`src/rtl/sdram_arb_pkg.sv`:
```
// sdram_arb_pkg: shared state encoding, channel ids and default address width for the SDRAM arbiter
package sdram_arb_pkg;
    localparam int ADDR_W_DEF = 25;
    typedef enum logic [1:0] {ST_IDLE, ST_REF, ST_WR, ST_RD} state_e;
    typedef enum logic {CH_WR, CH_RD} ch_e;
endpackage

```
`src/rtl/sdram_ref_timer.sv`:
```
// sdram_ref_timer: auto-refresh interval counter with pending flag and sticky overrun
module sdram_ref_timer #(
    parameter int REF_CYCLES = 780,
    parameter int REF_CNT_W  = 10
) (
    input  logic clk,
    input  logic rst,
    input  logic en,
    input  logic clr,
    output logic pend,
    output logic overrun
);
    logic [REF_CNT_W-1:0] cnt_q, cnt_d;
    logic pend_q, pend_d, overrun_q, overrun_d, expire;
    always_comb begin
        expire    = en && (cnt_q == REF_CNT_W'(REF_CYCLES - 1));
        cnt_d     = !en ? cnt_q : expire ? '0 : cnt_q + REF_CNT_W'(1);
        pend_d    = expire | (pend_q & ~clr);
        // an expiry coinciding with the clearing ack just re-arms the request
        overrun_d = overrun_q | (expire & pend_q & ~clr);
    end
    always_ff @(posedge clk) begin
        if (rst) begin
            cnt_q     <= '0;
            pend_q    <= 1'b0;
            overrun_q <= 1'b0;
        end else begin
            cnt_q     <= cnt_d;
            pend_q    <= pend_d;
            overrun_q <= overrun_d;
        end
    end
    assign pend    = pend_q;
    assign overrun = overrun_q;
endmodule

```
`src/rtl/sdram_arbiter.sv`:
```
// sdram_arbiter: schedules refresh (top priority) and round-robin write/read bursts onto the sdram_intf command port
module sdram_arbiter import sdram_arb_pkg::*; #(
    parameter int ADDR_W     = ADDR_W_DEF,
    parameter int REF_CYCLES = 780,
    parameter int REF_CNT_W  = 10
) (
    input  logic              clk,
    input  logic              rst,
    input  logic              init_done,
    input  logic              wr_ch_req,
    input  logic [ADDR_W-1:0] wr_ch_addr,
    output logic              wr_ch_gnt,
    output logic              wr_ch_done,
    input  logic              rd_ch_req,
    input  logic [ADDR_W-1:0] rd_ch_addr,
    output logic              rd_ch_gnt,
    output logic              rd_ch_done,
    output logic              mem_wr_req,
    output logic              mem_rd_req,
    output logic              mem_ref_req,
    output logic [ADDR_W-1:0] mem_addr,
    input  logic              mem_ack,
    output logic              ref_overrun
);
    state_e state_q, state_d;
    ch_e last_q, last_d;
    logic [ADDR_W-1:0] addr_q, addr_d;
    logic ref_pend, pick_wr, pick_rd;
    sdram_ref_timer #(.REF_CYCLES(REF_CYCLES), .REF_CNT_W(REF_CNT_W)) u_timer (
        .clk    (clk),
        .rst    (rst),
        .en     (init_done),
        .clr    (mem_ack && state_q == ST_REF),
        .pend   (ref_pend),
        .overrun(ref_overrun)
    );
    always_comb begin
        state_d = state_q;
        last_d  = last_q;
        addr_d  = addr_q;
        pick_wr = wr_ch_req && (!rd_ch_req || last_q == CH_RD);
        pick_rd = rd_ch_req && !pick_wr;
        if (state_q == ST_IDLE) begin
            if (init_done && ref_pend) begin
                state_d = ST_REF;
            end else if (init_done && pick_wr) begin
                state_d = ST_WR;
                last_d  = CH_WR;
                addr_d  = wr_ch_addr;
            end else if (init_done && pick_rd) begin
                state_d = ST_RD;
                last_d  = CH_RD;
                addr_d  = rd_ch_addr;
            end
        end else if (mem_ack) begin
            state_d = ST_IDLE;
        end
    end
    always_ff @(posedge clk) begin
        if (rst) begin
            state_q <= ST_IDLE;
            last_q  <= CH_RD;
            addr_q  <= '0;
        end else begin
            state_q <= state_d;
            last_q  <= last_d;
            addr_q  <= addr_d;
        end
    end
    assign mem_wr_req  = state_q == ST_WR;
    assign mem_rd_req  = state_q == ST_RD;
    assign mem_ref_req = state_q == ST_REF;
    assign wr_ch_gnt   = mem_wr_req;
    assign rd_ch_gnt   = mem_rd_req;
    assign wr_ch_done  = mem_ack && mem_wr_req;
    assign rd_ch_done  = mem_ack && mem_rd_req;
    assign mem_addr    = addr_q;
    a_one_op: assert property (@(posedge clk) disable iff (rst) $onehot0({mem_wr_req, mem_rd_req, mem_ref_req}));
endmodule

```
`config.mk`:
```
export PLATFORM = ihp-sg13g2
export DESIGN_NAME = sdram_arbiter
export DESIGN_NICKNAME = d
export VERILOG_FILES = /design/src/rtl/sdram_arb_pkg.sv /design/src/rtl/sdram_ref_timer.sv /design/src/rtl/sdram_arbiter.sv
export SDC_FILE = /design/constraint.sdc
export NUM_CORES = 1
export LEC_CHECK = 0
export BUFFER_PORTS_ARGS = -buffer_cell sg13g2_buf_1
export CAP_MARGIN = 20
export CORE_MARGIN = 24
export CORE_UTILIZATION = 50
export CTS_CLUSTER_SIZE = 5
export DETAILED_ROUTE_END_ITERATION = 6
export PLACE_DENSITY = 0.87
export SYNTH_ARGS = -nofsm -noshare
export SYNTH_HDL_FRONTEND = slang
export SYNTH_HIERARCHICAL = 1
export SYNTH_SLANG_ARGS = --single-unit
```
`constraint.sdc`:
```
create_clock -name clk -period 1.6 [get_ports clk]
set_clock_uncertainty 0.05 [all_clocks]
set_input_delay 0.48 -clock clk [delete_from_list [all_inputs] [get_ports clk]]
set_output_delay 0.48 -clock clk [all_outputs]
set_load 0.005 [all_outputs]
```
==> results by group, run 1 <==
STA
  – Period utilisation layout: 86.17%
  – Max Transition Viols Final: 0
  – Setup TNS: 0 ns
  – Worst Hold Slack: 0.2447 ns
  – Maximum clock frequency: 0.7253 GHz
  – RSZ-0062 raised after global routing: no
  – Endpoints failing hold: 0
  – Worst slew margin: 88.74%
  – Worst Tran Pin Value: 0.2824 ns
  – Worst setup margin: 0.2212 ns
  – Final setup fails: 0
  – Max-fanout violation count: 0
  – Tmin final: 1.379 ns

Synthesis
  – Post-Synthesis Cell Area: 3823 sq um
  – Syn Area/Cell: 16.48 sq um
  – Flops & latches, synth: 40
  – Netlist cell types: 28
  – Synthesized instance count: 232
  – Sequential area share after synthesis: 51.26%
  – Synth warn: 4

Placement
  – Pre-CTS setup slack: 0.03386 ns
  – Placed insts: 364
  – DP Area: 4788 sq um
  – I/O Buffers: 88
  – Post-DP HPWL: 7750 microns
  – Placer Congestion: 0.5327

Run
  – Max Cap Viol: 0

Worst setup path
  – Critical Path End Type: output pin
  – Crit Path Class: register to output pin
  – Crit path DAT: 0.85 ns
  – Crit-path max FO: 6
  – Startpoint Class: register
  – WP data required: 1.07 ns

Floorplan
  – Site Rows: 22
  – Chip Width: 135.4 microns
  – Die Y-Extent: 135.4 microns
  – Die area: 18340 sq um
  – # Taps: 0
  – Num ports: 89
  – Core Box Area: 7265 sq um
  – Initial Utilization: 52.62%

CTS
  – CTS tree: done
  – Clock transition at path regs: 0.04 ns
  – Total CTS buffers: 9
  – Root Buffer Master: buf_4
  – Post-CTS setup buffers: 0
  – Cts repair resizes: 0
  – Hold_buf cts: 0
  – H-tree levels: 3
  – Clk sinks: 40
  – Clock Path Buffers: 2
  – Skew-Pair Late Insertion Delay: 0.23 ns

Finish
  – Diodes inserted: 0
  – Share of post-route cells with drive strength above 1: 10.19%
  – Most common cell after layout, fill and taps aside: buf_1
  – Fin util: 67.71%
  – Commonest non-fill, non-tap cells in the layout: 103 x buf_1, 40 x dfrbpq_1, 40 x tiehi
  – Area Growth Syn to Fin: 28.67%
  – Post-Layout Cell Count: 373
  – Design area: 4919 sq um
  – # nets final: 431

Pwr
  – Combinational Power Share: 11.5%
  – Sw Share: 18.11%
  – Clock group share of total power: 20.0%
  – Leakage power figure: 168.7 nW
  – Pwr dens: 431.5 nW/um^2
  – Design Power: 2.122 mW
  – Psw: 0.3843 mW
  – Max VDD drop: 4.091 mV
  – Register share of total power: 68.6%
  – P_int: 1.738 mW

Routing
  – Vias: 1969
  – 1st-pass router iterations: 4
  – WL final: 9231 microns
  – Via/cell ratio: 5.279
  – Detail Route Antenna Nets: 0
  – 1st-iter DRT viols: 153
  – DRC: 0
  – DR WL/cell: 24.75 microns

Run status
  – Status: finished, final reports clean

Global route
  – Global-route wire length before repair: 14180 microns
  – Total Routing Usage GR: 7.108%
  – Antenna violations before repair: 0
  – Vias in the first global route: 2085
  – Gr ovfl total: 0
  – Pin count of the biggest net entering global routing: 9

Min path
  – HP Class: register to register
## critical path, stage by stage, from the launching register on
cell and delay, ns:
dfrbpq_1 0.22, buf_1 0.15, nor2b_1 0.14, buf_1 0.11
## cells in the mapped netlist (all sizes together)
master   n  area, sq um
and3     2        25.40
xor2     3        43.55
o21ai   27        244.9
or4      1        14.52
xnor2    7        101.6
tiehi    2        14.52
inv      6        32.66
nor2    14        101.6
nor2b    4        36.29
or2      1        9.072
a21o     1        14.52
nand3    4        36.29
nand2b   5        50.80
dfrbpq  40         1960
nor3     3        27.22
buf     16        165.1
or3      1        12.70
and2     2        18.14
a21oi   54        587.9
nand4    2        21.77
nand2   33        239.5
nor4     4        65.32
## final timing paths
kind	startpoint	end	slack, ns	cells past startpoint
max reg2reg	state_q[1]	mem_addr[9]	0.35	5
max	state_q[0]	mem_ref_req	0.22	3
min reg2reg	u_timer/overrun	u_timer/overrun	0.24	2
min	u_timer/overrun	u_timer/overrun	0.24	2
## state kept, by name (all words and copies together) (netlist names)
signal           flops
last_q               1
mem_addr            25
state_q              2
u_timer/cnt_q       10
u_timer/overrun      1
u_timer/pend         1
## power by group through the flow
stage                     clock network [mW]  registers (mW)  logic (mW)
after floorplan                            0            1.47       0.132
after global placement                     0            1.47       0.236
after detailed placement                   0            1.47       0.244
after CTS                              0.437            1.45       0.245
after global routing                   0.475            1.46       0.277
final                                  0.424            1.46       0.244
## cells by family (layout without fill, tap and decap cells)
logic type      Yosys count  count (layout)  synth area share [%]
buf+inv                  22             125                 5.173
compound gates           82              82                 22.16
other cells               2              40                0.3797
simple gates             76              76                 17.23
xor+xnor                 10              10                 3.797
flops                    40              40                 51.26
## routing by layer
metal / global-route usage, % / up-vias / wire [microns] / share of wire (%)
Metal3: 10.88 / 23 / 4229 / 46
Metal4: 0 / 0 / 97 / 1.1
Metal1: - / 1067 / - / -
Metal5: 0 / - / 0 / 0
Metal2: 18.45 / 879 / 4905 / 53
## area by class of cell
cell class,count,area [sq um]
multi-input cells,168,1651
clock buffers,9,130.6
tie cells,40,290.3
inverters,6,32.66
fillers,373,2346
repair buffers,110,854.6
flip-flops and latches,40,1960
Note: power is estimated with default switching activity, not from simulation.
==> inputs of run 2 (changes only) <==
--- a/config.mk
+++ b/config.mk
@@ -11,6 +11,7 @@
 export CORE_UTILIZATION = 50
 export CTS_CLUSTER_SIZE = 5
 export DETAILED_ROUTE_END_ITERATION = 6
+export MAX_ROUTING_LAYER = Metal4
 export PLACE_DENSITY = 0.87
 export SYNTH_ARGS = -nofsm -noshare
 export SYNTH_HDL_FRONTEND = slang
==> results by group, run 2 (same netlist as run 1, synthesis figures left out) <==
Run status
  – Status: finished, final reports clean

Floorplan
  – Initial Utilization: 52.62% (unchanged)
  – Chip Width: 135.4 microns (unchanged)
  – Die Y-Extent: 135.4 microns (unchanged)
  – Die area: 18340 sq um (unchanged)
  – Site Rows: 22 (unchanged)
  – Num ports: 89 (unchanged)
  – Core Box Area: 7265 sq um (unchanged)
  – # Taps: 0 (unchanged)

Global route
  – Total Routing Usage GR: 9.869% (+2.8 points)
  – Global-route wire length before repair: 14210 microns (+0.20%)
  – Gr ovfl total: 0 (unchanged)
  – Antenna violations before repair: 0 (unchanged)
  – Vias in the first global route: 2110 (+1.2%)
  – Pin count of the biggest net entering global routing: 9 (unchanged)

STA
  – Endpoints failing hold: 0 (unchanged)
  – Setup TNS: 0 ns (unchanged)
  – Final setup fails: 0 (unchanged)
  – Max-fanout violation count: 0 (unchanged)
  – Worst Hold Slack: 0.2410 ns (-0.003697 ns)
  – Maximum clock frequency: 0.7242 GHz (-0.15%)
  – Worst setup margin: 0.2192 ns (-0.002044 ns)
  – Tmin final: 1.381 ns (+0.002044 ns)
  – Worst slew margin: 88.74% (about the same)
  – RSZ-0062 raised after global routing: no
  – Worst Tran Pin Value: 0.2824 ns (-0.000005722 ns)
  – Max Transition Viols Final: 0 (unchanged)
  – Period utilisation layout: 86.30% (+0.13 points)

CTS
  – Cts repair resizes: 0 (unchanged)
  – Post-CTS setup buffers: 0 (unchanged)
  – Total CTS buffers: 9 (unchanged)
  – Root Buffer Master: buf_4
  – Hold_buf cts: 0 (unchanged)
  – Skew-Pair Late Insertion Delay: 0.23 ns (about the same)
  – Clock transition at path regs: 0.04 ns (about the same)
  – Clock Path Buffers: 2 (unchanged)
  – H-tree levels: 3 (unchanged)
  – Clk sinks: 40 (unchanged)
  – CTS tree: done

Worst setup path
  – CP bufs+invs: 2 (unchanged)
  – Crit Path Class: register to output pin
  – WP data required: 1.07 ns (about the same)
  – Startpoint Class: register
  – CP cell instances: buf_1, nor2b_1, buf_1
  – Critical Path End Type: output pin
  – Critical path's most frequent cell: buf_1
  – Crit path DAT: 0.85 ns (about the same)
  – Max stage delay cell, worst path: dfrbpq_1
  – CP max stage delay: 0.22 ns (about the same)
  – Crit-path max FO: 6 (unchanged)
  – Cell family with most CP delay: buffers and inverters

Routing
  – 1st-pass router iterations: 4 (unchanged)
  – WL Metal2: 4820 microns (-1.7%)
  – DRC: 0 (unchanged)
  – Metal3 WL: 4234 microns (+0.12%)
  – 1st-iter DRT viols: 102 (-33%)
  – Vias: 1969 (unchanged)
  – Detail Route Antenna Nets: 0 (unchanged)
  – Metal4 wire length: 148 microns (+53%)
  – DR WL/cell: 24.67 microns (-0.30%)
  – Via/cell ratio: 5.279 (unchanged)
  – WL final: 9203 microns (-0.30%)

Finish
  – Design area: 4919 sq um (unchanged)
  – Diodes inserted: 0 (unchanged)
  – Max reg flops: 25 (unchanged)
  – Post-Layout Cell Count: 373 (unchanged)
  – Commonest non-fill, non-tap cells in the layout: 103 x buf_1, 40 x dfrbpq_1, 40 x tiehi
  – Fillers: 373 (unchanged)
  – Most common cell after layout, fill and taps aside: buf_1
  – # nets final: 431 (unchanged)
  – Fin util: 67.71% (unchanged)
  – Area Growth Syn to Fin: 28.67% (unchanged)
  – Share of post-route cells with drive strength above 1: 10.19% (unchanged)

Placement
  – Placer Congestion: 0.6618 (+24%)
  – DP Area: 4788 sq um (unchanged)
  – Post-DP HPWL: 7750 microns (unchanged)
  – I/O Buffers: 88 (unchanged)
  – Pre-CTS setup slack: 0.03386 ns (unchanged)
  – Placed insts: 364 (unchanged)

Pwr
  – Leakage power figure: 168.7 nW (unchanged)
  – Max VDD drop: 4.087 mV (about the same)
  – Design Power: 2.121 mW (about the same)
  – Pwr dens: 431.3 nW/um^2 (about the same)

Min path
  – HP Class: register to register

Run
  – Max Cap Viol: 0 (unchanged)
==> run 2: cell counts in the layout (fill, tap and decap cells not counted) <==
Identical to the previous run, type by type.
==> run 2: final cells by class <==
class                      instances  area (sq um)  share of cell area, %
clock buffer                       9         130.6                  2.656
timing repair buffer             110         854.6                  17.37
inverter                           6         32.66                 0.6640
sequential                        40          1960                  39.84
tie                               40         290.3                  5.902
multi-input combinational        168          1651                  33.57
==> run 2: path summary, 6_finish.rpt <==
kind	from	endpoint	slack (ns)	depth (start not counted)
max	state_q[0]	mem_ref_req	0.22	3
min	u_timer/overrun	u_timer/overrun	0.24	2
max reg2reg	state_q[1]	mem_addr[9]	0.36	5
min reg2reg	u_timer/overrun	u_timer/overrun	0.24	2
==> run 2: report_power, final <==
part           internal (mW)  total [mW]  switching [mW]
clock                  0.206       0.422           0.216
combinational          0.102       0.244           0.142
sequential              1.43        1.45          0.0252
total                   1.74        2.12           0.383
==> run 2: per-layer routing <==
metal   share of wire [%]  GRT usage [%]  vias up
Metal1                  -              -     1066
Metal2                 52          18.48      871
Metal3                 46          10.84       32
Metal4                1.6              0        0
Metal5                  0              -        -
==> run 2: worst register-to-register path, stage by stage, from the launching register on <==
cell and delay [ns]:
dfrbpq_1 0.23, nand2b_2 0.15, or4_1 0.29, buf_1 0.19, a21oi_1 0.14, a21oi_2 0.09
==> inputs of run 3 (changes only) <==
--- a/config.mk
+++ b/config.mk
@@ -8,11 +8,12 @@
 export BUFFER_PORTS_ARGS = -buffer_cell sg13g2_buf_1
 export CAP_MARGIN = 20
 export CORE_MARGIN = 24
-export CORE_UTILIZATION = 50
+export CORE_UTILIZATION = 45
 export CTS_CLUSTER_SIZE = 5
 export DETAILED_ROUTE_END_ITERATION = 6
 export MAX_ROUTING_LAYER = Metal4
-export PLACE_DENSITY = 0.87
+export PLACE_DENSITY = 0.83
+export RECOVER_POWER = 100
 export SYNTH_ARGS = -nofsm -noshare
 export SYNTH_HDL_FRONTEND = slang
 export SYNTH_HIERARCHICAL = 1
==> constraint.sdc (replaced) <==
create_clock -name clk -period 1.2 [get_ports clk]
set_clock_uncertainty 0.05 [all_clocks]
set_input_delay 0.36 -clock clk [delete_from_list [all_inputs] [get_ports clk]]
set_output_delay 0.36 -clock clk [all_outputs]
set_load 0.005 [all_outputs]
==> results by group, run 3 (same netlist as run 1, synthesis figures left out) <==
Run
  – Max Cap Viol: 0 (unchanged)

Global route
  – Global-route wire length before repair: 14080 microns (-0.91%)
  – Antenna violations before repair: 0 (unchanged)
  – Gr ovfl total: 0 (unchanged)
  – Vias in the first global route: 2220 (+5.2%)
  – Total Routing Usage GR: 9.028% (-0.84 points)
  – Pin count of the biggest net entering global routing: 9 (unchanged)

Min path
  – HP Start: u_timer/overrun
  – WHS Path Cells: 2 (unchanged)
  – Hold endpoint: u_timer/overrun
  – HP Class: register to register

STA
  – Worst slew margin: 87.84% (-0.90 points)
  – RSZ-0062 raised after global routing: no
  – Max-fanout violation count: 0 (unchanged)
  – Maximum clock frequency: 0.8801 GHz
  – Final setup fails: 0 (unchanged)
  – Endpoints failing hold: 0 (unchanged)
  – Worst Tran Pin Value: 0.3049 ns (+0.02245 ns)
  – Period utilisation layout: 94.69%
  – Max Transition Viols Final: 0 (unchanged)
  – Worst Hold Slack: 0.2442 ns (+0.003129 ns)
  – Tmin final: 1.136 ns

Pwr
  – Design Power: 2.851 mW (+34%)
  – Combinational Power Share: 12.4% (+0.9 points)
  – Psw: 0.5110 mW (+33%)
  – Sw Share: 17.93% (-0.13 points)
  – Leakage power figure: 205.6 nW (+22%)
  – Register share of total power: 68.0% (-0.6 points)
  – Clock group share of total power: 19.6% (-0.3 points)
  – P_int: 2.339 mW (+35%)
  – Pwr dens: 555.9 nW/um^2 (+29%)
  – Max VDD drop: 6.629 mV (+62%)

Worst setup path
  – CP bufs+invs: 2 (unchanged)
  – Crit path DAT: 0.73 ns (-0.12 ns)
  – FF-to-FF path depth: 7 (+2)
  – Cell family with most CP delay: flip-flops
  – Critical Path End Type: output pin
  – Critical R2R Capture: mem_addr[21]
  – CP cell instances: buf_8, and3_1, buf_1
  – WP data required: 0.79 ns (-0.28 ns)
  – Crit-path max FO: 5 (-1)
  – Reg2reg start: state_q[1]
  – CP max stage delay: 0.22 ns (about the same)
  – Startpoint Class: register
  – Reg2reg setup slack: 0.10 ns (-0.26 ns)
  – Max stage delay cell, worst path: dfrbpq_2
  – Crit Path Class: register to output pin

CTS
  – Post-CTS setup buffers: 0 (unchanged)
  – Clk sinks: 40 (unchanged)
  – H-tree levels: 3 (unchanged)
  – Root Buffer Master: buf_4
  – Hold_buf cts: 0 (unchanged)
  – Clock Path Buffers: 2 (unchanged)
  – CTS tree: done
  – Skew-Pair Late Insertion Delay: 0.22 ns (about the same)
  – Total CTS buffers: 9 (unchanged)
  – Clock transition at path regs: 0.04 ns (about the same)

Floorplan
  – Die area: 19650 sq um (+7.1%)
  – Num ports: 89 (unchanged)
  – # Taps: 0 (unchanged)
  – Core Box Area: 8012 sq um (+10%)
  – Site Rows: 23 (+4.5%)
  – Chip Width: 140.2 microns (+3.5%)
  – Die Y-Extent: 140.2 microns (+3.5%)
  – Initial Utilization: 47.71% (-4.9 points)

Finish
  – Fillers: 419 (+12%)
  – Design area: 5127 sq um (+4.2%)
  – Share of post-route cells with drive strength above 1: 12.69% (+2.5 points)
  – Commonest non-fill, non-tap cells in the layout: 113 x buf_1, 40 x tiehi, 39 x dfrbpq_1
  – # nets final: 452 (+4.9%)
  – Most common cell after layout, fill and taps aside: buf_1
  – Area Growth Syn to Fin: 34.12%
  – Max reg flops: 25 (unchanged)
  – Diodes inserted: 0 (unchanged)

Routing
  – DRC: 0 (unchanged)
  – 1st-iter DRT viols: 108 (+5.9%)
  – WL final: 9116 microns (-0.95%)
  – 1st-pass router iterations: 4 (unchanged)
  – Vias: 2058 (+4.5%)
  – DR WL/cell: 23.14 microns (-6.2%)
  – Via/cell ratio: 5.223 (-1.1%)
  – Detail Route Antenna Nets: 0 (unchanged)

Placement
  – I/O Buffers: 88 (unchanged)
  – Placer Congestion: 0.7048 (+6.5%)
  – Post-DP HPWL: 7630 microns (-1.5%)
  – DP Area: 5010 sq um (+4.6%)

Run status
  – Status: finished, final reports clean
==> run 3: cell count changes in the layout (fill, tap and decap cells not counted) <==
cell / previous run / this run
buf_4: 9 / 14
nor2b_2: 0 / 1
dfrbpq_2: 0 / 1
nor4_1: 2 / 3
buf_1: 103 / 113
buf_2: 4 / 9
dfrbpq_1: 40 / 39
nor4_2: 2 / 1
buf_8: 3 / 4
nor2b_1: 4 / 3
==> run 3: layout make-up <==
cell class                      count  area, sq um  area share (%)
Sequential cell                    40         1961           38.25
Inverter                            6        32.66          0.6369
Multi-Input combinational cell    168         1644           32.06
Timing Repair Buffer              131         1069           20.84
Tie cell                           40        290.3           5.662
Clock buffer                        9        130.6           2.548
==> run 3: worst min-delay path, cell delays in order (launching register included) <==
cell	delay, ns
dfrbpq_1	0.18
inv_1	0.03
a21oi_1	0.05
==> run 3: how the worst max path moves through the flow <==
| stage | endpoint | start | slack (ns) | cells after the start |
|---|---|---|---|---|
| 6_report | rd_ch_done | state_q[0] | 0.06 | 3 |
| 3_5_place_dp | mem_addr[21] | rd_ch_req | -0.12 | 6 |
| 4_1_cts | rd_ch_done | state_q[0] | 0.0004 | 3 |
| 5_1_grt | rd_ch_done | state_q[0] | 0.02 | 3 |
| 3_3_place_gp | mem_addr[4] | rd_ch_req | -0.05 | 6 |
| 2_1_floorplan | mem_addr[16] | init_done | -0.02 | 5 |
==> run 3: layer usage <==
metal	GRT usage (%)	share of wire [%]	up-vias	wire, microns
Metal1	-	-	1109	-
Metal2	16.17	51	920	4693
Metal3	10.47	47	29	4282
Metal4	0	1.5	0	140
Metal5	-	0	-	0
==> run 3: power by group through the flow <==
| stage | clock network, mW | registers (mW) | logic [mW] |
|---|---|---|---|
| 2_1_floorplan | 0 | 1.96 | 0.176 |
| 3_3_place_gp | 0 | 1.96 | 0.345 |
| 3_5_place_dp | 0 | 1.96 | 0.354 |
| 4_1_cts | 0.583 | 1.94 | 0.356 |
| 5_1_grt | 0.638 | 1.94 | 0.397 |
| 6_report | 0.560 | 1.94 | 0.353 |
==> run 3: stage by stage <==
stage                     setup WS (ns)  util (%)  cells  TNS, ns
after floorplan                -0.02478         -    270  -0.4366
after global routing            0.01806     63.99    394        0
after global placement         -0.05463     62.52    385   -1.197
after detailed placement        -0.1233     62.52    385   -2.490
after CTS                     0.0003775     64.18    394        0
final                           0.06376     63.99    394        0
==> run 3: timing repair <==
item	in CTS	in global routing
setup endpoints to repair	3	6
pin swaps	0	0
resized for setup	1	4
